<file path="src/rtl/multisim_client_axi_push.sv">
// multisim_client_axi_push: client-side AXI subordinate bridging AW/W/AR/B/R to multisim transport streams.
module multisim_client_axi_push_skid #(
    parameter int W = 8
) (
    input  logic         clk,
    input  logic         rst,
    input  logic [W-1:0] in_d,
    input  logic         in_vld,
    output logic         in_rdy,
    output logic [W-1:0] out_d,
    output logic         out_vld,
    input  logic         out_rdy
);
    logic [W-1:0] mem [2];
    logic         wp, rp;
    logic [1:0]   cnt;
    logic         push, pop;

    // ready/valid come only from occupancy, never from the opposite side's handshake
    assign in_rdy  = !rst && cnt != 2'd2;
    assign out_vld = !rst && cnt != 2'd0;
    assign out_d   = mem[rp];
    assign push    = in_vld && in_rdy;
    assign pop     = out_vld && out_rdy;

    always_ff @(posedge clk) begin
        if (rst) begin
            wp  <= 1'b0;
            rp  <= 1'b0;
            cnt <= 2'd0;
        end else begin
            wp  <= wp ^ push;
            rp  <= rp ^ pop;
            cnt <= cnt + {1'b0, push} - {1'b0, pop};
        end
    end

    always_ff @(posedge clk)
        if (push) mem[wp] <= in_d;
endmodule

module multisim_client_axi_push #(
    parameter type axi_aw_t = logic [31:0],
    parameter type axi_w_t  = logic [31:0],
    parameter type axi_b_t  = logic [1:0],
    parameter type axi_ar_t = logic [31:0],
    parameter type axi_r_t  = logic [32:0],
    parameter int  MAX_OUTSTANDING = 8,
    parameter int  R_LAST_BIT = 0,
    parameter int  CW = $clog2(MAX_OUTSTANDING + 1)
) (
    input  logic                       clk,
    input  logic                       rst,
    input  logic [$bits(axi_aw_t)-1:0] i_axi_s_aw,
    input  logic                       i_axi_s_awvalid,
    output logic                       o_axi_s_awready,
    input  logic [$bits(axi_w_t)-1:0]  i_axi_s_w,
    input  logic                       i_axi_s_wvalid,
    output logic                       o_axi_s_wready,
    output logic [$bits(axi_b_t)-1:0]  o_axi_s_b,
    output logic                       o_axi_s_bvalid,
    input  logic                       i_axi_s_bready,
    input  logic [$bits(axi_ar_t)-1:0] i_axi_s_ar,
    input  logic                       i_axi_s_arvalid,
    output logic                       o_axi_s_arready,
    output logic [$bits(axi_r_t)-1:0]  o_axi_s_r,
    output logic                       o_axi_s_rvalid,
    input  logic                       i_axi_s_rready,
    output logic [$bits(axi_aw_t)-1:0] o_tx_aw,
    output logic                       o_tx_aw_vld,
    input  logic                       i_tx_aw_rdy,
    output logic [$bits(axi_w_t)-1:0]  o_tx_w,
    output logic                       o_tx_w_vld,
    input  logic                       i_tx_w_rdy,
    output logic [$bits(axi_ar_t)-1:0] o_tx_ar,
    output logic                       o_tx_ar_vld,
    input  logic                       i_tx_ar_rdy,
    input  logic [$bits(axi_b_t)-1:0]  i_rx_b,
    input  logic                       i_rx_b_vld,
    output logic                       o_rx_b_rdy,
    input  logic [$bits(axi_r_t)-1:0]  i_rx_r,
    input  logic                       i_rx_r_vld,
    output logic                       o_rx_r_rdy,
    output logic [CW-1:0]              o_wr_outstanding,
    output logic [CW-1:0]              o_rd_outstanding,
    output logic                       o_err_unexp_b,
    output logic                       o_err_unexp_r
);
    logic [CW-1:0] wr_cnt, rd_cnt;
    logic          aw_buf_rdy, ar_buf_rdy, wr_room, rd_room;
    logic          aw_hs, ar_hs, b_dec, r_dec, rx_b_hs, rx_r_hs;

    assign wr_room         = wr_cnt < CW'(MAX_OUTSTANDING);
    assign rd_room         = rd_cnt < CW'(MAX_OUTSTANDING);
    assign o_axi_s_awready = aw_buf_rdy && wr_room;
    assign o_axi_s_arready = ar_buf_rdy && rd_room;
    assign aw_hs           = i_axi_s_awvalid && o_axi_s_awready;
    assign ar_hs           = i_axi_s_arvalid && o_axi_s_arready;
    // saturate at zero: responses arriving with nothing outstanding never wrap the count
    assign b_dec           = o_axi_s_bvalid && i_axi_s_bready && wr_cnt != '0;
    assign r_dec           = o_axi_s_rvalid && i_axi_s_rready && o_axi_s_r[R_LAST_BIT] && rd_cnt != '0;
    assign rx_b_hs         = i_rx_b_vld && o_rx_b_rdy;
    assign rx_r_hs         = i_rx_r_vld && o_rx_r_rdy;
    assign o_wr_outstanding = wr_cnt;
    assign o_rd_outstanding = rd_cnt;

    always_ff @(posedge clk) begin
        if (rst) begin
            wr_cnt        <= '0;
            rd_cnt        <= '0;
            o_err_unexp_b <= 1'b0;
            o_err_unexp_r <= 1'b0;
        end else begin
            wr_cnt        <= wr_cnt + CW'(aw_hs) - CW'(b_dec);
            rd_cnt        <= rd_cnt + CW'(ar_hs) - CW'(r_dec);
            o_err_unexp_b <= o_err_unexp_b | (rx_b_hs && wr_cnt == '0);
            o_err_unexp_r <= o_err_unexp_r | (rx_r_hs && rd_cnt == '0);
        end
    end

    multisim_client_axi_push_skid #(.W($bits(axi_aw_t))) u_aw (
        .clk(clk), .rst(rst), .in_d(i_axi_s_aw), .in_vld(i_axi_s_awvalid && wr_room), .in_rdy(aw_buf_rdy),
        .out_d(o_tx_aw), .out_vld(o_tx_aw_vld), .out_rdy(i_tx_aw_rdy));
    multisim_client_axi_push_skid #(.W($bits(axi_w_t))) u_w (
        .clk(clk), .rst(rst), .in_d(i_axi_s_w), .in_vld(i_axi_s_wvalid), .in_rdy(o_axi_s_wready),
        .out_d(o_tx_w), .out_vld(o_tx_w_vld), .out_rdy(i_tx_w_rdy));
    multisim_client_axi_push_skid #(.W($bits(axi_ar_t))) u_ar (
        .clk(clk), .rst(rst), .in_d(i_axi_s_ar), .in_vld(i_axi_s_arvalid && rd_room), .in_rdy(ar_buf_rdy),
        .out_d(o_tx_ar), .out_vld(o_tx_ar_vld), .out_rdy(i_tx_ar_rdy));
    multisim_client_axi_push_skid #(.W($bits(axi_b_t))) u_b (
        .clk(clk), .rst(rst), .in_d(i_rx_b), .in_vld(i_rx_b_vld), .in_rdy(o_rx_b_rdy),
        .out_d(o_axi_s_b), .out_vld(o_axi_s_bvalid), .out_rdy(i_axi_s_bready));
    multisim_client_axi_push_skid #(.W($bits(axi_r_t))) u_r (
        .clk(clk), .rst(rst), .in_d(i_rx_r), .in_vld(i_rx_r_vld), .in_rdy(o_rx_r_rdy),
        .out_d(o_axi_s_r), .out_vld(o_axi_s_rvalid), .out_rdy(i_axi_s_rready));
endmodule

</file>
<file path="config.mk">
export PLATFORM = asap7
export DESIGN_NAME = multisim_client_axi_push
export DESIGN_NICKNAME = d
export VERILOG_FILES = /design/src/rtl/multisim_client_axi_push.sv
export SDC_FILE = /design/constraint.sdc
export NUM_CORES = 1
export LEC_CHECK = 0
export BUFFER_PORTS_ARGS = -buffer_cell BUFx4_ASAP7_75t_R
export CORE_ASPECT_RATIO = 0.8
export CORE_MARGIN = 1
export CORE_UTILIZATION = 51
export CORNER = TC
export DETAILED_ROUTE_END_ITERATION = 12
export PLACE_DENSITY = 0.81
export RECOVER_POWER = 25
export REMOVE_ABC_BUFFERS = 1
export SLEW_MARGIN = 20
export SYNTH_ARGS = -nofsm -noshare
export SYNTH_HDL_FRONTEND = slang
export SYNTH_SLANG_ARGS = --single-unit
</file>
<file path="constraint.sdc">
# times in ps, capacitances in fF
create_clock -name clk -period 280 [get_ports clk]
set_input_delay 14 -clock clk [delete_from_list [all_inputs] [get_ports clk]]
set_output_delay 14 -clock clk [all_outputs]
set_load 2 [all_outputs]
</file>
Word-level counts from Yosys, hierarchy flattened. Memories as Yosys holds them, arrays and structs flattened. A register that Yosys moved wholly into a read port is not among the register bits. Cells that the tools add are included. W data, S select, Z words.

$add $sub $neg: 14. $mul: 0. Div/mod/pow operators: 0. Magnitude comparators: 2. Equality and inequality tests: 5. Shift-type cells: 0. Muxes and demuxes: 15. Bitwise gates (word level): 12. Reduce and logical (&&, ||, !) cells: 41.

Operators by type and width (count): $logic_and A1 B1 Y1 (31); $mux W1 (15); $add A2 B1 Y2 (5); $ne A2 B2 Y1 const B (5); $reduce_bool A2 Y1 (5); $sub A2 B1 Y2 (5); $xor A1 B1 Y1 (10); $add A4 B1 Y4 (2); $logic_not A4 Y1 (2); $lt A4 B4 Y1 const B (2); $reduce_bool A4 Y1 (2); $sub A4 B1 Y4 (2); $or A1 B1 Y1 (2); $logic_not A1 Y1 (1).

Register bits after elaboration: 30. Latch bits: 0. Bits in writable memories: 262. Memory bits (read-only): 0. Input port bits: 143. Output and inout port bits: 151. Logic and storage cells: 113. Memories kept: 5.

Memories: u_r.mem (depth 2, width 33, rd ports 1, clocked after Yosys merged registers in 1, write ports 1, RTL line 14) `logic [W-1:0] mem [2];`; u_ar.mem (depth 2, width 32, rd ports 1, clocked after Yosys merged registers in 1, write ports 1, RTL line 14); u_aw.mem (depth 2, width 32, rd ports 1, clocked after Yosys merged registers in 1, write ports 1, RTL line 14); u_w.mem (depth 2, width 32, rd ports 1, clocked after Yosys merged registers in 1, write ports 1, RTL line 14); u_b.mem (depth 2, width 2, rd ports 1, clocked after Yosys merged registers in 1, write ports 1, RTL line 14).

Logic depth before layout (Yosys ltp). Gate-level depths: netlist (run 1).

Depth after elaboration: 6. Mapped depth: 10. Gate-level depth less buffers: 8.

Modules after synthesis. Synthesis (run 1) repeated with hierarchy kept, for this count alone.

Cells, all modules: 1649. Area, all modules: 197.588 um^2.

Modules (own cells, without submodules): multisim_client_axi_push_skid at u_ar ... (instances 3, cells each 379, area an instance 44.936 um^2, seq. area each 19.829 um^2); multisim_client_axi_push_skid at u_r (instances 1, cells each 391, area an instance 47.283 um^2, seq. area each 20.412 um^2); multisim_client_axi_push (instances 1, cells each 69, area an instance 9.112 um^2, seq. area each 2.916 um^2); multisim_client_axi_push_skid at u_b (instances 1, cells each 52, area an instance 6.386 um^2, seq. area each 2.333 um^2).

Least setup slack after synthesis (run 1). Ideal clock, no wire load.

Path type: register to register. From: register u_ar.cnt[0]. To: register rd_cnt[2], in the netlist o_rd_outstanding[2]. Library setup time: 17.2 ps. Arrival: 305.8 ps. Required time: 262.8 ps. Setup slack: -42.9 ps. Stages on the path, launching flop included: 10. Path buffers: 1. Period minus slack after synthesis: 322.9 ps. Path through: DFFHQNx1 > INVx1 > OA211x2 > BUFx6f > AOI211x1 > OAI21x1 > FAx1 > XNOR2x2 > XNOR2x2 > AND2x2.

Word-level cells in the longest chain between the ends: 6.

RTL lines: from (decl) (RTL line 16) `logic [1:0] cnt;`; from (signal assigned) (RTL line 34) `cnt <= cnt + {1'b0, push} - {1'b0, pop};`; $ne A2 B2 Y1 (RTL line 20) `assign in_rdy = !rst && cnt != 2'd2;`; $logic_and A1 B1 Y1 (RTL line 20); $logic_and A1 B1 Y1 (RTL line 96) `assign o_axi_s_arready = ar_buf_rdy && rd_room;`; via o_axi_s_arready (RTL line 65) `output logic o_axi_s_arready,`; $logic_and A1 B1 Y1 (RTL line 98) `assign ar_hs = i_axi_s_arvalid && o_axi_s_arready;`; $add A4 B1 Y4 (RTL line 115) `rd_cnt <= rd_cnt + CW'(ar_hs) - CW'(r_dec);`; $sub A4 B1 Y4 (RTL line 115); to (signal assigned) (RTL line 115); to (decl) (RTL line 89) `logic [CW-1:0] wr_cnt, rd_cnt;`.

The timed path passes the listed nets, and every way through them passes these cells. A chain may end at the register's enable or synchronous reset.

==> flow_summary.json, run 1 <==
{
  "stdcell_area_sq_um": 278,
  "clock_skew_ps": 7.34,
  "tightest_slew_ps": 100,
  "slowest_stage": "DFFHQNx2",
  "gp_congestion": 0.561,
  "period_needed_ps": 299,
  "hold_ws_ps": 4.18,
  "critPathArrivalTime_ps": 285,
  "syn_to_final_growth_pct": 48.6,
  "viasPerCell": 6.64,
  "dp_slack_ps": -15.3,
  "drt-pass1-iter-count": 4,
  "wl_mm": 5.15,
  "p_int_mw": 3.18,
  "switching_power_mw": 1.30,
  "finalSetupViolCount": 105,
  "vdd_drop_max_mv": 14.3,
  "portBuffers": 293,
  "nets": 2433,
  "syn-mean-instance-area_sq_um": 0.127,
  "setup_tns_ps": -868,
  "outcome": "complete, but fails checks",
  "synth-seq-cells": 292,
  "end_kind": "primary output",
  "crit_buf_inv": 3,
  "hold_viol_final": 0,
  "ioPinCount": 294,
  "htreeDepth": 1,
  "pwr-share-clk": 0.203,
  "period_share": 1.07,
  "path_max_fanout": 20,
  "netlist_area_sq_um": 187,
  "num_rows": 63,
  "vias": 16100,
  "p_seq_frac": 0.434,
  "clock-sinks": 292,
  "die_h_microns": 19.1,
  "antennaDiodeCount": 0,
  "grt_max_degree": 43,
  "crit_required_ps": 266,
  "worstSetupPathType": "reg -> out",
  "grt_pass1_wl_mm": 6.74,
  "power_mw": 4.48,
  "hpwlAfterDp_mm": 2.60,
  "insertion_delay_ps": 85,
  "ys_seq_area_frac": 0.456,
  "m3_length_mm": 2.72,
  "clockRootBuffer": "BUFx8",
  "cp_top_family": "flip-flops",
  "maxCapViolations": 0,
  "synth_cell_types": 27,
  "remaining_drc_errors": 0,
  "track_usage": 0.111,
  "cts_max_path_buffers": 3,
  "cp-start-kind": "register",
  "wl_per_cell_microns": 2.13,
  "dieArea_sq_um": 447,
  "swShare": 0.289,
  "route.m4.wl_microns": 527,
  "core_area_sq_um": 363,
  "grt_setup_unrepaired": "yes",
  "drt_iter0_markers": 332,
  "grt_pass1_vias": 14500,
  "grt_overflow_total": 0,
  "cp_cell_sequence": "BUFx6f -> BUFx12f -> NAND2x1 -> OA21x2 -> BUFx4",
  "hp-class": "in -> reg",
  "p_leak_nw": 267,
  "post_dp_cell_area_sq_um": 217,
  "cts_inserted_buffers": 16,
  "violations": "setup timing",
  "fp.dieW_microns": 23.4,
  "p_per_area_mw_per_mm2": 16100,
  "slowest_delay_ps": 81,
  "ant_nets": 0,
  "relSlewSlack": 0.687,
  "drv_slew": 0,
  "layout_setup_ws_ps": -19.0,
  "timing.fmax_mhz": 3340,
  "comb_power_share": 0.363,
  "start_util": 0.515,
  "synth_warnings": 1,
  "cts_tree": "done",
  "layout-drive-gt1-share": 0.526,
  "clkTransAtPathRegs_ps": 21,
  "syn-instance-count": 1473,
  "wl_m2_mm": 1.67
}
## per-layer routing
layer / up-vias / track usage / share of wire
M2: 8425 / 0.236 / 0.32
M1: 6322 / - / -
M3: 1104 / 0.237 / 0.53
M7: - / 0 / 0.00039
M6: 2 / 0 / 0
M5: 4 / 0.0313 / 0.044
M4: 237 / 0.0368 / 0.10
## per-stage QoR
step | utilization | instances
after global routing | 0.765 | 2424
final | 0.765 | 2424
after CTS | 0.703 | 2273
after global placement | 0.598 | 1856
after floorplan | - | 1376
after detailed placement | 0.598 | 1856
## worst min-delay path: stages
cell	delay, ps
BUFx2	16
BUFx4	25
BUFx2	19
AND3x1	15
AO21x1	17
## path summary, 6_finish.rpt
| check | cells past startpoint | from | endpoint | slack [ps] |
|---|---|---|---|---|
| worst min-delay path | 5 | i_rx_b[1] | u_b.mem[1][1] | 4 |
| worst max register to register | 8 | o_rd_outstanding[3] | o_rd_outstanding[2] | -15 |
| worst min register to register | 2 | u_r.mem[1][10] | u_r.mem[1][10] | 65 |
| worst max-delay path | 5 | u_ar.rp | o_tx_ar[29] | -19 |
## synthesized netlist by cell type
cell	count	area [sq um]
DFFHQNx1	292	85.1
AO21x1	274	24.0
NOR2x1	229	20.0
INVx1	164	7.17
OA21x2	143	14.6
NAND2x1	136	11.9
BUFx2	60	4.37
AND3x1	50	4.37
AND2x2	28	2.45
BUFx6f	18	2.62
XNOR2x2	13	2.08
BUFx3	11	0.962
OA211x2	8	0.933
OAI21x1	8	0.933
AOI21x1	7	0.816
OR3x1	6	0.525
BUFx12f	5	1.31
AND4x1	4	0.408
BUFx4f	3	0.350
OR2x2	3	0.262
OR4x1	3	0.306
FAx1	2	0.408
OR5x1	2	0.233
AO33x2	1	0.146
AOI211x1	1	0.175
INVx8	1	0.146
NOR3x1	1	0.160
## power by group through the flow
stage          registers [mW]  logic, mW  clock network (mW)
2_1_floorplan            1.95      0.836                   0
3_3_place_gp             1.94       1.21                   0
3_5_place_dp             1.95       1.22                   0
4_1_cts                  1.91       1.41               0.909
5_1_grt                  1.95       1.69               0.942
6_report                 1.94       1.62               0.910
## cell families (layout without fill, tap and decap cells)
logic type,after synthesis,in the layout,synth area share
AOI/OAI and AO/OA,442,442,0.223
xor gates and xnor gates,13,13,0.0112
adders and majority gates,2,2,0.00219
buffers and inverters,262,1087,0.0907
DFF,292,292,0.456
and+or+nand+nor,462,462,0.218
## area by class of cell
class,count,area (sq um)
flip-flops and latches,292,85.2
clock buffers,25,6.36
inverters,165,7.32
well taps,126,3.67
clock inverters,3,0.262
repair buffers,894,85.2
multi-input cells,919,89.6
fillers,1268,85.2
## sequential cells by signal (all words and copies together), names as in the netlist, 4 cells and up
signal / cells
u_r.mem: 66
u_aw.mem: 64
u_b.mem: 4
o_wr_outstanding: 4
u_w.mem: 64
u_ar.mem: 64
o_rd_outstanding: 4
## cells in the final DEF (no fill, tap or decap), types with 19 or more instances in the layout
cell type / n
BUFx2: 499
DFFHQNx1: 288
AO21x1: 273
NOR2x1: 229
BUFx4: 207
INVx1: 164
OA21x2: 143
BUFx6f: 112
NAND2x2: 83
NAND2x1: 53
AND3x1: 49
BUFx3: 46
AND2x2: 28
BUFx12f: 19
## repair_timing
action,CTS,global route
setup buffers,4,16
gates cloned,5,19
endpoints found under the hold margin,279,85
gates resized for setup,54,308
pin swaps,19,42
setup endpoints to repair,111,159
hold buffers,380,116
Power figures use the tool's default switching activity.
==> run 2, diff against run 1 <==
--- a/config.mk
+++ b/config.mk
@@ -10,6 +10,7 @@
 export CORE_MARGIN = 1
 export CORE_UTILIZATION = 51
 export CORNER = TC
+export CTS_BUF_LIST = BUFx16f_ASAP7_75t_R
 export DETAILED_ROUTE_END_ITERATION = 12
 export PLACE_DENSITY = 0.81
 export RECOVER_POWER = 25
==> flow_summary.json, run 2 (synthesis results as in run 1) <==
{
  "clock_skew_ps": 6.48,
  "p_per_area_mw_per_mm2": 16600,
  "drt-pass1-iter-count": 4,
  "cts_tree": "done",
  "relSlewSlack": 0.709,
  "final_common_cell": "BUFx2",
  "m3_length_mm": 1.91,
  "remaining_drc_errors": 0,
  "hpwlAfterDp_mm": 2.60,
  "fillers": 1611,
  "start_util": 0.515,
  "hold_viol_final": 0,
  "clock-sinks": 292,
  "p_leak_nw": 221,
  "stdcell_count": 2175,
  "cts_max_path_buffers": 3,
  "ant_nets": 0,
  "portBuffers": 293,
  "grt_pass1_wl_mm": 6.33,
  "antennaDiodeCount": 0,
  "end_kind": "register",
  "gp_congestion": 0.561,
  "finalSetupViolCount": 2,
  "path_max_fanout": 3,
  "ioPinCount": 294,
  "vias": 14100,
  "die_h_microns": 19.1,
  "route.m4.wl_microns": 383,
  "wl_m2_mm": 1.45,
  "cts_inserted_buffers": 16,
  "cp_top_family": "simple AND/OR/NAND/NOR gates",
  "clockRootBuffer": "BUFx16f",
  "cp_cell_sequence": "AND4x1 -> OR3x1 -> AOI211x1 -> BUFx3 -> FAx1 -> XNOR2x2 -> XNOR2x2 -> AND2x2",
  "mostFrequentLayoutCells": "BUFx2 (292), BUFx4 (288), DFFHQNx1 (288), AO21x1 (273), NOR2x1 (229)",
  "crit_required_ps": 337,
  "violations": "setup timing",
  "slowest_stage": "DFFHQNx1",
  "dp_cells": 1856,
  "grt_max_degree": 43,
  "tightest_slew_ps": 93.0,
  "hold_ws_ps": 2.92,
  "wl_mm": 3.96,
  "outcome": "complete, but fails checks",
  "worstSetupPathType": "reg -> reg",
  "grt_pass1_vias": 13600,
  "slowest_delay_ps": 55,
  "period_needed_ps": 293,
  "critPathArrivalTime_ps": 350,
  "htreeDepth": 1,
  "insertion_delay_ps": 72,
  "timing.fmax_mhz": 3410,
  "hp-class": "in -> reg",
  "core_area_sq_um": 363,
  "drt_iter0_markers": 273,
  "vdd_drop_max_mv": 13.4,
  "layout_setup_ws_ps": -13.5,
  "layout-drive-gt1-share": 0.430,
  "period_share": 1.05,
  "regMostFlops": "u_r.mem",
  "critPathMostFrequentCell": "XNOR2x2",
  "fp.dieW_microns": 23.4,
  "clkTransAtPathRegs_ps": 18,
  "largest_reg_flops": 66,
  "dp_slack_ps": -15.3,
  "grt_setup_unrepaired": "yes",
  "syn_to_final_growth_pct": 32.1,
  "viasPerCell": 6.49,
  "wl_per_cell_microns": 1.82,
  "maxCapViolations": 0,
  "track_usage": 0.104,
  "grt_overflow_total": 0,
  "drv_slew": 0,
  "nets": 2184,
  "crit_buf_inv": 1,
  "cp-start-kind": "register",
  "num_rows": 63,
  "dieArea_sq_um": 447
}
run 2: changes by cell type in the layout (fill, tap and decap cells not counted), moves of 6 or more:
cell,previous run,this run
BUFx10,7,1
BUFx12f,19,5
BUFx2,499,292
BUFx3,46,33
BUFx4,207,288
BUFx6f,112,17
NAND2x1,53,127
NAND2x2,83,9
run 2: layout make-up:
| cell class | count | area (sq um) | share of cell area |
|---|---|---|---|
| clock buffers | 18 | 5.77 | 0.0234 |
| clock inverters | 10 | 0.642 | 0.00260 |
| inverters | 165 | 7.32 | 0.0297 |
| multi-input cells | 919 | 85.2 | 0.346 |
| flip-flops and latches | 292 | 85.2 | 0.345 |
| well taps | 126 | 3.67 | 0.0149 |
| repair buffers | 645 | 58.8 | 0.238 |
run 2: worst paths after layout:
kind / from / endpoint / slack (ps) / cells after the start
setup reg to reg: o_rd_outstanding[1] / o_rd_outstanding[2] / -13 / 8
setup / recovery: o_rd_outstanding[1] / o_rd_outstanding[2] / -13 / 8
hold reg to reg: u_r.mem[1][10] / u_r.mem[1][10] / 65 / 2
hold / removal: i_rx_r[3] / u_r.mem[1][3] / 3 / 4
run 2: what timing repair did:
item	CTS	global route
gates cloned	1	3
gates resized for setup	16	30
hold endpoints to repair	270	6
setup buffers	5	2
pin swaps	7	10
hold buffers	274	6
setup endpoints to repair	80	63
run 2: worst register-to-register path: stages (launching register included):
cell and delay, ps:
DFFHQNx1 55, AND4x1 37, OR3x1 26, AOI211x1 19, BUFx3 30, FAx1 26, XNOR2x2 41, XNOR2x2 28
AND2x2 19
run 2: power breakdown:
group | internal [mW] | total, mW | leakage [nW] | switching [mW]
Clock | 0.455 | 0.883 | 9.82 | 0.428
Sequential | 1.71 | 1.91 | 67.1 | 0.202
Combinational | 0.787 | 1.31 | 144 | 0.521
run 2: layer usage:
metal  vias to the layer above  share of wire  global-route usage
M1                        5824              -                   -
M2                        7324           0.37               0.225
M3                         744           0.48               0.214
M4                         213          0.097              0.0350
M5                           4          0.054              0.0311
M6                           0              0                   0
M7                           -              0                   0
run 2: per-stage QoR:
stage	area, sq um	TNS, ps	power [mW]	utilization
3_3_place_gp	217	-13.1	3.15	0.598
6_report	247	-22.7	4.10	0.680
3_5_place_dp	217	-24.1	3.17	0.598
4_1_cts	245	-22.6	4.10	0.674
5_1_grt	247	-75.5	4.22	0.680
2_1_floorplan	177	-40555	2.79	-
==> run 3, diff against run 2 <==
--- a/config.mk
+++ b/config.mk
@@ -6,13 +6,14 @@
 export NUM_CORES = 1
 export LEC_CHECK = 0
 export BUFFER_PORTS_ARGS = -buffer_cell BUFx4_ASAP7_75t_R
+export CAP_MARGIN = 20
 export CORE_ASPECT_RATIO = 0.8
 export CORE_MARGIN = 1
-export CORE_UTILIZATION = 51
+export CORE_UTILIZATION = 45
 export CORNER = TC
 export CTS_BUF_LIST = BUFx16f_ASAP7_75t_R
 export DETAILED_ROUTE_END_ITERATION = 12
-export PLACE_DENSITY = 0.81
+export PLACE_DENSITY = 0.73
 export RECOVER_POWER = 25
 export REMOVE_ABC_BUFFERS = 1
 export SLEW_MARGIN = 20
==> flow_summary.json, run 3 (synthesis results as in run 1) <==
{
  "vdd_drop_max_mv": 5.72,
  "htreeDepth": 1,
  "layout_setup_ws_ps": -16.6,
  "r2r_start": "u_r.rp",
  "core_area_sq_um": 411,
  "dieArea_sq_um": 501,
  "period_share": 1.06,
  "maxCapViolations": 0,
  "clock_skew_ps": 6.62,
  "cts_tree": "done",
  "clockRootBuffer": "BUFx16f",
  "num_rows": 67,
  "wl_m2_mm": 1.51,
  "p_leak_nw": 224,
  "ant_nets": 0,
  "period_needed_ps": 297,
  "crit_buf_inv": 0,
  "slowest_delay_ps": 70,
  "hpwlAfterDp_mm": 2.59,
  "rr_worst_depth": 8,
  "syn_to_final_growth_pct": 32.8,
  "critPathArrivalTime_ps": 358,
  "drt_iter0_markers": 231,
  "slowest_stage": "DFFHQNx2",
  "track_usage": 0.0918,
  "post_dp_cell_area_sq_um": 217,
  "cp-start-kind": "register",
  "setup_tns_ps": -65.6,
  "ioPinCount": 294,
  "wl_mm": 3.90,
  "grt_setup_unrepaired": "yes",
  "regMostFlops": "u_r.mem",
  "grt_overflow_total": 0,
  "crit_required_ps": 341,
  "violations": "setup timing",
  "start_util": 0.454,
  "r2r-end": "o_rd_outstanding[2]",
  "hold_viol_final": 0,
  "gp_congestion": 0.551,
  "hp-class": "in -> reg",
  "grt_max_degree": 67,
  "worstSetupPathType": "reg -> reg",
  "relSlewSlack": 0.721,
  "drt-pass1-iter-count": 3,
  "clock-sinks": 292,
  "p_per_area_mw_per_mm2": 16500,
  "cts_max_path_buffers": 3,
  "vias": 14000,
  "nets": 2179,
  "cts_inserted_buffers": 17,
  "tightest_slew_ps": 89.3,
  "stdcell_area_sq_um": 248,
  "dp_slack_ps": -28.7,
  "grt_pass1_wl_mm": 6.19,
  "timing.fmax_mhz": 3370,
  "antennaDiodeCount": 0,
  "min-delay-start": "i_rx_r[20]",
  "outcome": "complete, but fails checks",
  "fp.dieW_microns": 24.8,
  "route.m4.wl_microns": 347,
  "mostFrequentLayoutCells": "DFFHQNx1 (288), BUFx4 (276), BUFx2 (274), AO21x1 (273), NOR2x1 (229)",
  "drv_slew": 0,
  "insertion_delay_ps": 71,
  "clkTransAtPathRegs_ps": 18,
  "largest_reg_flops": 66,
  "m3_length_mm": 1.81,
  "remaining_drc_errors": 0,
  "finalSetupViolCount": 15,
  "portBuffers": 293,
  "whs_endpoint": "u_r.mem[1][20]",
  "viasPerCell": 6.41,
  "ff2ff_setup_slack_ps": -17,
  "hold_depth": 4,
  "wl_per_cell_microns": 1.79,
  "grt_pass1_vias": 13500,
  "end_kind": "register",
  "final_common_cell": "DFFHQNx1",
  "die_h_microns": 20.2,
  "path_max_fanout": 4,
  "layout-drive-gt1-share": 0.434,
  "cp_cell_sequence": "AND2x2 -> AO21x2 -> AOI211x1 -> OAI21x1 -> FAx1 -> XNOR2x2 -> XNOR2x2 -> AND2x2",
  "cp_top_family": "compound AO/OA/AOI/OAI gates"
}
[run 3: cell count changes in the layout (fill, tap and decap cells not counted), sizes merged]
| cell | previous run | this run |
|---|---|---|
| BUF | 663 | 656 |
| INV | 175 | 177 |
[run 3: layout make-up]
type | count | area [sq um]
Inverter | 165 | 7.32
Clock inverter | 12 | 0.729
Timing Repair Buffer | 639 | 59.4
Multi-Input combinational cell | 919 | 86.1
Tap cell | 134 | 3.91
Sequential cell | 292 | 85.2
Fill cell | 2053 | 163
Clock buffer | 17 | 5.45
[run 3: stage by stage]
| stage | hold slack, ps | instances | utilization | power [mW] |
|---|---|---|---|---|
| final | 1.65 | 2178 | 0.603 | 4.09 |
| after global routing | 0.0897 | 2178 | 0.603 | 4.22 |
| after CTS | 0.112 | 2174 | 0.597 | 4.09 |
| after detailed placement | 47.5 | 1863 | 0.528 | 3.16 |
| after global placement | 47.3 | 1863 | 0.528 | 3.15 |
| after floorplan | 8.71 | 1376 | - | 2.79 |
[run 3: worst register-to-register path, stage delays in order, from the launching register on]
cell and delay [ps]:
DFFHQNx2 70, AND2x2 27, AO21x2 30, AOI211x1 24
OAI21x1 17, FAx1 30, XNOR2x2 42, XNOR2x2 28
AND2x2 19
[run 3: metal layers]
metal | part of all wire | vias to the layer above | track usage
M1 | - | 5814 | -
M2 | 0.39 | 7217 | 0.205
M3 | 0.47 | 703 | 0.187
M4 | 0.089 | 221 | 0.0262
M5 | 0.058 | 0 | 0.0286
M6 | 0 | 0 | 0
M7 | 0 | - | 0
[run 3: worst max path at each step]
stage,start,endpoint,cells after the start
2_1_floorplan,u_r.rp,o_rd_outstanding[2],8
3_3_place_gp,u_r.rp,o_rd_outstanding[2],8
3_5_place_dp,u_r.rp,o_rd_outstanding[2],8
4_1_cts,o_rd_outstanding[0],o_rd_outstanding[2],8
5_1_grt,o_rd_outstanding[0],o_rd_outstanding[2],8
6_report,u_r.rp,o_rd_outstanding[2],8
[run 3: repair_timing]
action / 4_1_cts / 5_1_grt
setup endpoints to repair: 39 / 97
setup buffers: 7 / 1
hold buffers: 272 / 1
cloned: 3 / 3
resized for setup: 28 / 62
endpoints found under the hold margin: 269 / 1
pin swaps: 17 / 16
[run 3: power breakdown]
part / leakage, nW / switching, mW / internal [mW] / total [mW]
Clock: 9.36 / 0.425 / 0.432 / 0.857
Sequential: 67.1 / 0.203 / 1.71 / 1.91
Combinational: 147 / 0.519 / 0.803 / 1.32
